--- src/rtl/bcd_convert_ctrl.sv ---
`default_nettype none
// ============================================================================
//  Module      : bcd_convert_ctrl
//  Description : Sequential binary-to-BCD converter (double-dabble, shift and
//                add-3). One binary word is accepted on a valid/ready input
//                handshake and converted over binWidth cycles. The packed BCD
//                result is presented on a valid/ready output handshake.
//  Revision    : 1.0 - initial release
// ============================================================================
module bcd_convert_ctrl #(
  parameter int binWidth  = 8,
  parameter int numDigits = 3
) (
  input  logic                   clk,
  input  logic                   rst,       // asynchronous, active-low
  input  logic [binWidth-1:0]    binIn,
  input  logic                   inValid,
  output logic                   inReady,
  output logic [4*numDigits-1:0] bcdOut,
  output logic                   outValid,
  input  logic                   outReady,
  output logic                   busy
);

  localparam int c_bcdWidth = 4 * numDigits;
  localparam int c_cntWidth = (binWidth < 2) ? 1 : $clog2(binWidth + 1);

  // The top digit can only stay within 0..9 if the digit count covers the
  // full binary range; refuse to elaborate otherwise.
  generate
    if ((10 ** numDigits) <= ((2 ** binWidth) - 1)) begin : g_paramCheck
      $error("bcd_convert_ctrl: numDigits=%0d too small for binWidth=%0d", numDigits, binWidth);
    end
  endgenerate

  typedef enum logic [1:0] {
    S_IDLE    = 2'd0,
    S_CONVERT = 2'd1,
    S_DONE    = 2'd2
  } state_t;

  state_t                  r_state;
  logic [binWidth-1:0]     r_bin;
  logic [c_bcdWidth-1:0]   r_bcd;
  logic [c_cntWidth-1:0]   r_cnt;
  logic                    r_inReady;
  logic                    r_outValid;
  logic                    r_busy;
  logic [c_bcdWidth-1:0]   w_adj;

  // Add-3 correction applied independently to every digit; no inter-digit carry.
  generate
    for (genvar d = 0; d < numDigits; d++) begin : g_digit
      assign w_adj[4*d +: 4] = (r_bcd[4*d +: 4] >= 4'd5) ? (r_bcd[4*d +: 4] + 4'd3)
                                                         : r_bcd[4*d +: 4];
    end
  endgenerate

  // Control FSM plus datapath: load, shift/add-3 iterations, output hold.
  always_ff @(posedge clk or negedge rst) begin
    if (!rst) begin
      r_state    <= S_IDLE;
      r_bin      <= '0;
      r_bcd      <= '0;
      r_cnt      <= '0;
      r_inReady  <= 1'b1;
      r_outValid <= 1'b0;
      r_busy     <= 1'b0;
    end else begin
      case (r_state)
        S_IDLE: begin
          if (inValid && r_inReady) begin
            r_bin     <= binIn;
            r_bcd     <= '0;
            r_cnt     <= c_cntWidth'(binWidth);
            r_inReady <= 1'b0;
            r_busy    <= 1'b1;
            r_state   <= S_CONVERT;
          end
        end
        S_CONVERT: begin
          // Corrected digits shift up one place, bin MSB feeds the units LSB.
          r_bcd <= {w_adj[c_bcdWidth-2:0], r_bin[binWidth-1]};
          r_bin <= r_bin << 1;
          r_cnt <= r_cnt - 1'b1;
          if (r_cnt == c_cntWidth'(1)) begin
            r_busy     <= 1'b0;
            r_outValid <= 1'b1;
            r_state    <= S_DONE;
          end
        end
        S_DONE: begin
          // Input reopens only on the cycle after the output handshake.
          if (r_outValid && outReady) begin
            r_outValid <= 1'b0;
            r_inReady  <= 1'b1;
            r_state    <= S_IDLE;
          end
        end
        default: begin
          r_state    <= S_IDLE;
          r_inReady  <= 1'b1;
          r_outValid <= 1'b0;
          r_busy     <= 1'b0;
        end
      endcase
    end
  end

  assign inReady  = r_inReady;
  assign outValid = r_outValid;
  assign busy     = r_busy;
  assign bcdOut   = r_bcd;

endmodule
`default_nettype wire

--- config.mk ---
export PLATFORM = ihp-sg13g2
export DESIGN_NAME = bcd_convert_ctrl
export DESIGN_NICKNAME = d
export VERILOG_FILES = /design/src/rtl/bcd_convert_ctrl.sv
export SDC_FILE = /design/constraint.sdc
export NUM_CORES = 1
export LEC_CHECK = 0
export ABC_AREA = 1
export BUFFER_PORTS_ARGS = -buffer_cell sg13g2_buf_4
export CORE_MARGIN = 24
export CORE_UTILIZATION = 55
export DETAILED_ROUTE_END_ITERATION = 12
export GPL_ROUTABILITY_DRIVEN = 0
export PLACE_DENSITY = 0.8
export SLEW_MARGIN = 20
export SYNTH_ARGS = -nofsm -noshare
export SYNTH_HDL_FRONTEND = slang
export SYNTH_SLANG_ARGS = --single-unit
--- constraint.sdc ---
create_clock -name clk -period 1.2 [get_ports clk]
set_input_delay 0.06 -clock clk [delete_from_list [all_inputs] [get_ports clk]]
set_output_delay 0.06 -clock clk [all_outputs]
set_load 0.1 [all_outputs]
# Word-level counts from Yosys, hierarchy flattened
# Index checks and enable logic that the tools add are counted.
[classes]
add_sub_neg = 4
multipliers = 0
n_div = 0
order_cmp = 3
n_eq_ne = 6
shift = 0
mux = 22
bitwise_logic = 3
n_reduce_logical = 9
[op_table]
columns = ["op", "n"]
rows = [
  ["case mux 12 bit (2 select lines)", 1],
  ["case mux 8 bit (2 select lines)", 1],
  [">= comparator 4 x 3 -> 1 bit, second input constant", 3],
  ["2-to-1 mux 12 bit", 1],
  ["2-to-1 mux 4 bit", 3],
  ["AND reduction 3 bit", 4],
  ["case mux 1 bit (3 select lines)", 3],
  ["adder 4 x 2 -> 4 bit, second input constant", 2],
  ["2-to-1 mux 8 bit", 1],
  ["case mux 4 bit (2 select lines)", 1],
  ["2-to-1 mux 1 bit", 6],
  ["2-to-1 mux 2 bit", 3],
  ["!= test 2 bit, second input constant", 3],
  ["case mux 2 bit (3 select lines)", 1],
  ["equality test 4 x 1 -> 1 bit, second input constant", 1],
  ["subtractor 4 x 1 -> 4 bit, second input constant", 1],
  ["adder 3 x 2 -> 3 bit, second input constant", 1],
  ["2-to-1 mux 3 bit", 1],
  ["inverter 1 bit", 3],
  ["equality test 2 x 1 -> 1 bit, second input constant", 1],
  ["equality test 2 bit, second input constant", 1],
  ["logical AND 1 bit", 2],
  ["logical NOT 2 bit", 1],
  ["AND reduction 2 bit", 1],
  ["nonzero test 2 bit", 1],
]
[totals]
reg_bits = 29
latchBits = 0
ram_bits = 0
romBits = 0
input_bits = 12
output_inout_bits = 15
wordCells = 54
mem_count = 0

# Longest topological paths before layout
[logic_depth]
depth_word = 3
depth_mapped = 9
depth_no_buf = 9

# Least setup slack after synthesis
# No wires, ideal clock.
[synth_timing]
kind = "register to register"
start = "register r_bcd[4] (netlist: bcdOut[4])"
end = "register r_bcd[6] (netlist: bcdOut[6])"
setup_ps = 121
t_arrival_ps = 1046
required_time_ps = 1079
slack_ps = 33
path_stages_with_launch = 10
n_path_buf = 0
synth_period_minus_slack_ps = 1167
path_cell_list = "dfrbpq_1 inv_1 nand2_1 nand2_1 nand2_1 nand2_1 nand2_1 nand2_1 nand2_1 nand2_1"
[synth_via]
elab_chain_cells = 3
word_cells_on_any_way = 4
classes_between = "add/sub: 1; order compare: 1; mux: 2"
[synth_lines]
columns = ["item", "line", "source"]
rows = [
  ["start, declared", "44", "logic [c_bcdWidth-1:0] r_bcd;"],
  ["start signal, assigned", "83", "r_bcd <= {w_adj[c_bcdWidth-2:0], r_bin[binWidth-1]};"],
  ["adder 4 x 2 -> 4 bit / >= comparator 4 x 3 -> 1 bit (equally long branches)", "54", "assign w_adj[4*d +: 4] = (r_bcd[4*d +: 4] >= 4'd5) ? (r_bcd[4*d +: 4] + 4'd3)"],
  ["2-to-1 mux 4 bit *", "54", ""],
  ["case mux 12 bit (2 select lines) *", "70", "case (r_state)"],
]
# Every way passes the cells marked *; elsewhere a longest branch is shown, timed or not.
# A chain may end at the register's enable or synchronous reset.

# Worst setup path after layout
[layout_timing]
start = "register r_state[0]"
end = "register r_bin[4]"
[layout_via]
elab_chain_cells = 3
word_cells_on_any_way = 6
classes_between = "eq/ne: 2; mux: 1; reduce/logical: 3"
[layout_lines]
columns = ["item", "line", "source"]
rows = [
  ["start, declared", "42", "state_t r_state;"],
  ["start signal, assigned", "62", "r_state <= S_IDLE;"],
  ["start signal, assigned", "78", "r_state <= S_CONVERT;"],
  ["start signal, assigned", "89", "r_state <= S_DONE;"],
  ["equality test 2 x 1 -> 1 bit / logical NOT 2 bit (equally long branches)", "70", ""],
  ["nonzero test 2 bit (no line) / != test 2 bit (equally long branches)", "n/a", ""],
  ["AND reduction 2 bit (no line)", "n/a", ""],
  ["end signal, assigned", "73", "r_bin <= binIn;"],
  ["end signal, assigned", "84", "r_bin <= r_bin << 1;"],
  ["end, declared", "43", "logic [binWidth-1:0] r_bin;"],
]
# Several ways; a longest one is shown, not always the timed one.

==> flow_metrics.tcl <==
set metrics [dict create \
    fin_nets 233 \
    clockRootBuffer "buf_2" \
    instances_no_fill 222 \
    arrival_ns 1.11 \
    fin_crit_ns 1.01 \
    drt_wl_total_um 4830 \
    coreArea_um2 4440 \
    power.leakage_uw 0.102 \
    wl_metal4_um 88 \
    clock_sinks 29 \
    worst-slew-pin-transition_ns 0.243 \
    final_common_cell "nand2_1" \
    synth_warnings 1 \
    wl_metal2_um 2750 \
    viasPerCell 5.65 \
    die_y_um 117 \
    clk_pin_slew_ns 0.05 \
    dpl_worst_slack_ns 0.231 \
    postRouteAntennaNets 0 \
    fillCellCount 205 \
    drt_first_pass_iters 4 \
    antenna_found_initial 0 \
    taps 0 \
    min_period_over_period 0.840 \
    worstHoldPathType "input port to asynchronous set/reset pin" \
    finalSetupTns_ns 0 \
    start_kind "register" \
    grtUsageTotal 0.0517 \
    p_per_area_nw_per_um2 1410 \
    drv_cap 0 \
    vias 1255 \
    clock_skew_ns 0.00635 \
    start_util 0.592 \
    cp-end-kind "register" \
    required_ns 1.30 \
    fmax_mhz 992 \
    yosysTopAreaCell "dfrbpq_1" \
    setup_viol_count_final 0 \
    numPortBuffers 26 \
    synth-seq-area-share 0.540 \
    path_common_cell "o21ai_1" \
    htreeDepth 3 \
    hpwl_um 3620 \
    cts_setup_buffers 0 \
    die_area_um2 13700 \
    status "completed" \
    final_max_slew_viol_count 0 \
    wl_per_cell_um 21.7 \
    diodes 0 \
    setup_ws_ns 0.192 \
    path_max_fanout 8 \
    synth_top_area_frac 0.540 \
    grt-ovfl-total 0 \
    drive_gt1_frac 0.176 \
    peakVddDrop_v 0.0133 \
    hold_viol 0 \
    first_global_vias 1242 \
    drt_iter0_drc 117 \
    crit_slowest_cell "dfrbpq_1" \
    drc_errors 0 \
    grt_max_degree 9 \
    maxSlewHeadroom 0.903 \
    clock_latency_ns 0.23 \
    synth-seq-cells 29 \
    grt_pass1_wl_um 7830 \
    yosys-top-cells-area "dfrbpq_1 54%, nand2_1 14%, o21ai_1 12%" \
    worstPathCellList "nor2_2 -> o21ai_1 -> nand2_2 -> buf_1 -> o21ai_1" \
    synth_area_um2 2630 \
    numCtsBuffers 9 \
    drv_fanout 0 \
    cts_buffer_depth 2 \
    rsz0062_at_grt "no" \
    rows 17 \
    die_w_um 117 \
    slowest_delay_ns 0.23 \
    final_cell_mix "49 x nand2_1, 34 x o21ai_1, 29 x dfrbpq_1, 26 x buf_4, 24 x inv_1" \
    syn2layout_area_growth_pct 19.8 \
    yosysUniqueCellTypes 18 \
    cts_tree "done" \
    syn-num-nets 189 \
    ios 27 \
    synth_area_per_cell_um2 14.9 \
    crit_type "register to register" \
    dp.cells 209 \
    wl_metal3_um 1990 \
    cts_resized 0 \
    synth_cells 177 \
]
## synth_stat cells
library cell,count
nand3_1,8
xnor2_1,3
nand2_1,49
nand2b_1,6
buf_2,1
buf_1,2
o21ai_1,34
and3_1,1
nand2_2,1
nand3b_1,3
inv_4,1
nor2_1,7
nor2b_1,2
a21oi_1,6
buf_4,2
dfrbpq_1,29
inv_1,21
nor2_2,1
## path summary, 6_finish.rpt
| kind | depth (start not counted) | startpoint | endpoint | slack (ns) |
|---|---|---|---|---|
| hold / removal | 1 | rst | r_bin[0] | 0.04 |
| hold reg to reg | 2 | r_bin[7] | r_bin[7] | 0.29 |
| min in group clk | 3 | binIn[1] | r_bin[1] | 0.05 |
| setup / recovery | 5 | r_state[0] | r_bin[4] | 0.19 |
| max in group asynchronous | 2 | rst | bcdOut[0] | 0.85 |
| setup reg to reg | 5 | r_state[0] | r_bin[4] | 0.19 |
## routing by layer
| layer | share of wire | global-route usage | vias to the layer above |
|---|---|---|---|
| Metal4 | 0.018 | 0 | 0 |
| Metal5 | 0 | 0 | - |
| Metal2 | 0.57 | 0.141 | 556 |
| Metal1 | - | - | 675 |
| Metal3 | 0.41 | 0.0741 | 24 |
## critical path: cells and delay by family (launching register included)
kind | cells | cell delay (ns)
buffers and inverters | 1 | 0.18
AND/OR/NAND/NOR | 2 | 0.26
flip-flops | 1 | 0.23
AO/OA/AOI/OAI | 2 | 0.22
## flip-flops by register name, summed over array words and instances (netlist names)
signal    cells
r_state       2
outValid      1
inReady       1
busy          1
bcdOut       12
r_bin         8
r_cnt         4
## power by group
part	switching (uW)	internal, uW
registers	200	1900
clock network	227	154
logic	1390	581
## area by class of cell
type	instances	area, um2	share of cell area
inverters	22	125	0.0397
flip-flops and latches	29	1420	0.451
repair buffers	38	475	0.151
clock buffers	9	81.6	0.0259
multi-input cells	121	1030	0.327
clock inverters	3	16.3	0.00518
## per-stage QoR
| stage | power (uW) | cell area, um2 | utilization | hold slack (ns) |
|---|---|---|---|---|
| 2_1_floorplan | 3570 | 2630 | - | 0.157 |
| 3_3_place_gp | 4020 | 3040 | 0.683 | 0.236 |
| 3_5_place_dp | 4090 | 3040 | 0.683 | 0.246 |
| 4_1_cts | 4480 | 3130 | 0.705 | 0.00256 |
| 5_1_grt | 4730 | 3150 | 0.709 | 0.0171 |
| 6_report | 4450 | 3150 | 0.709 | 0.0372 |
## timing repair
action,CTS,global route
endpoints found under the hold margin,0,1
endpoints found under the setup margin,0,0
hold buffers,0,1
## cells by family (layout without fill, tap and decap cells)
| kind of cell | after synthesis | after routing | synth area share |
|---|---|---|---|
| DFF | 29 | 29 | 0.540 |
| AOI/OAI and AO/OA | 40 | 40 | 0.138 |
| buffers and inverters | 27 | 72 | 0.0676 |
| and+or+nand+nor | 78 | 78 | 0.237 |
| xor gates and xnor gates | 3 | 3 | 0.0166 |
No activity file was read; power rests on OpenSTA's default activity.
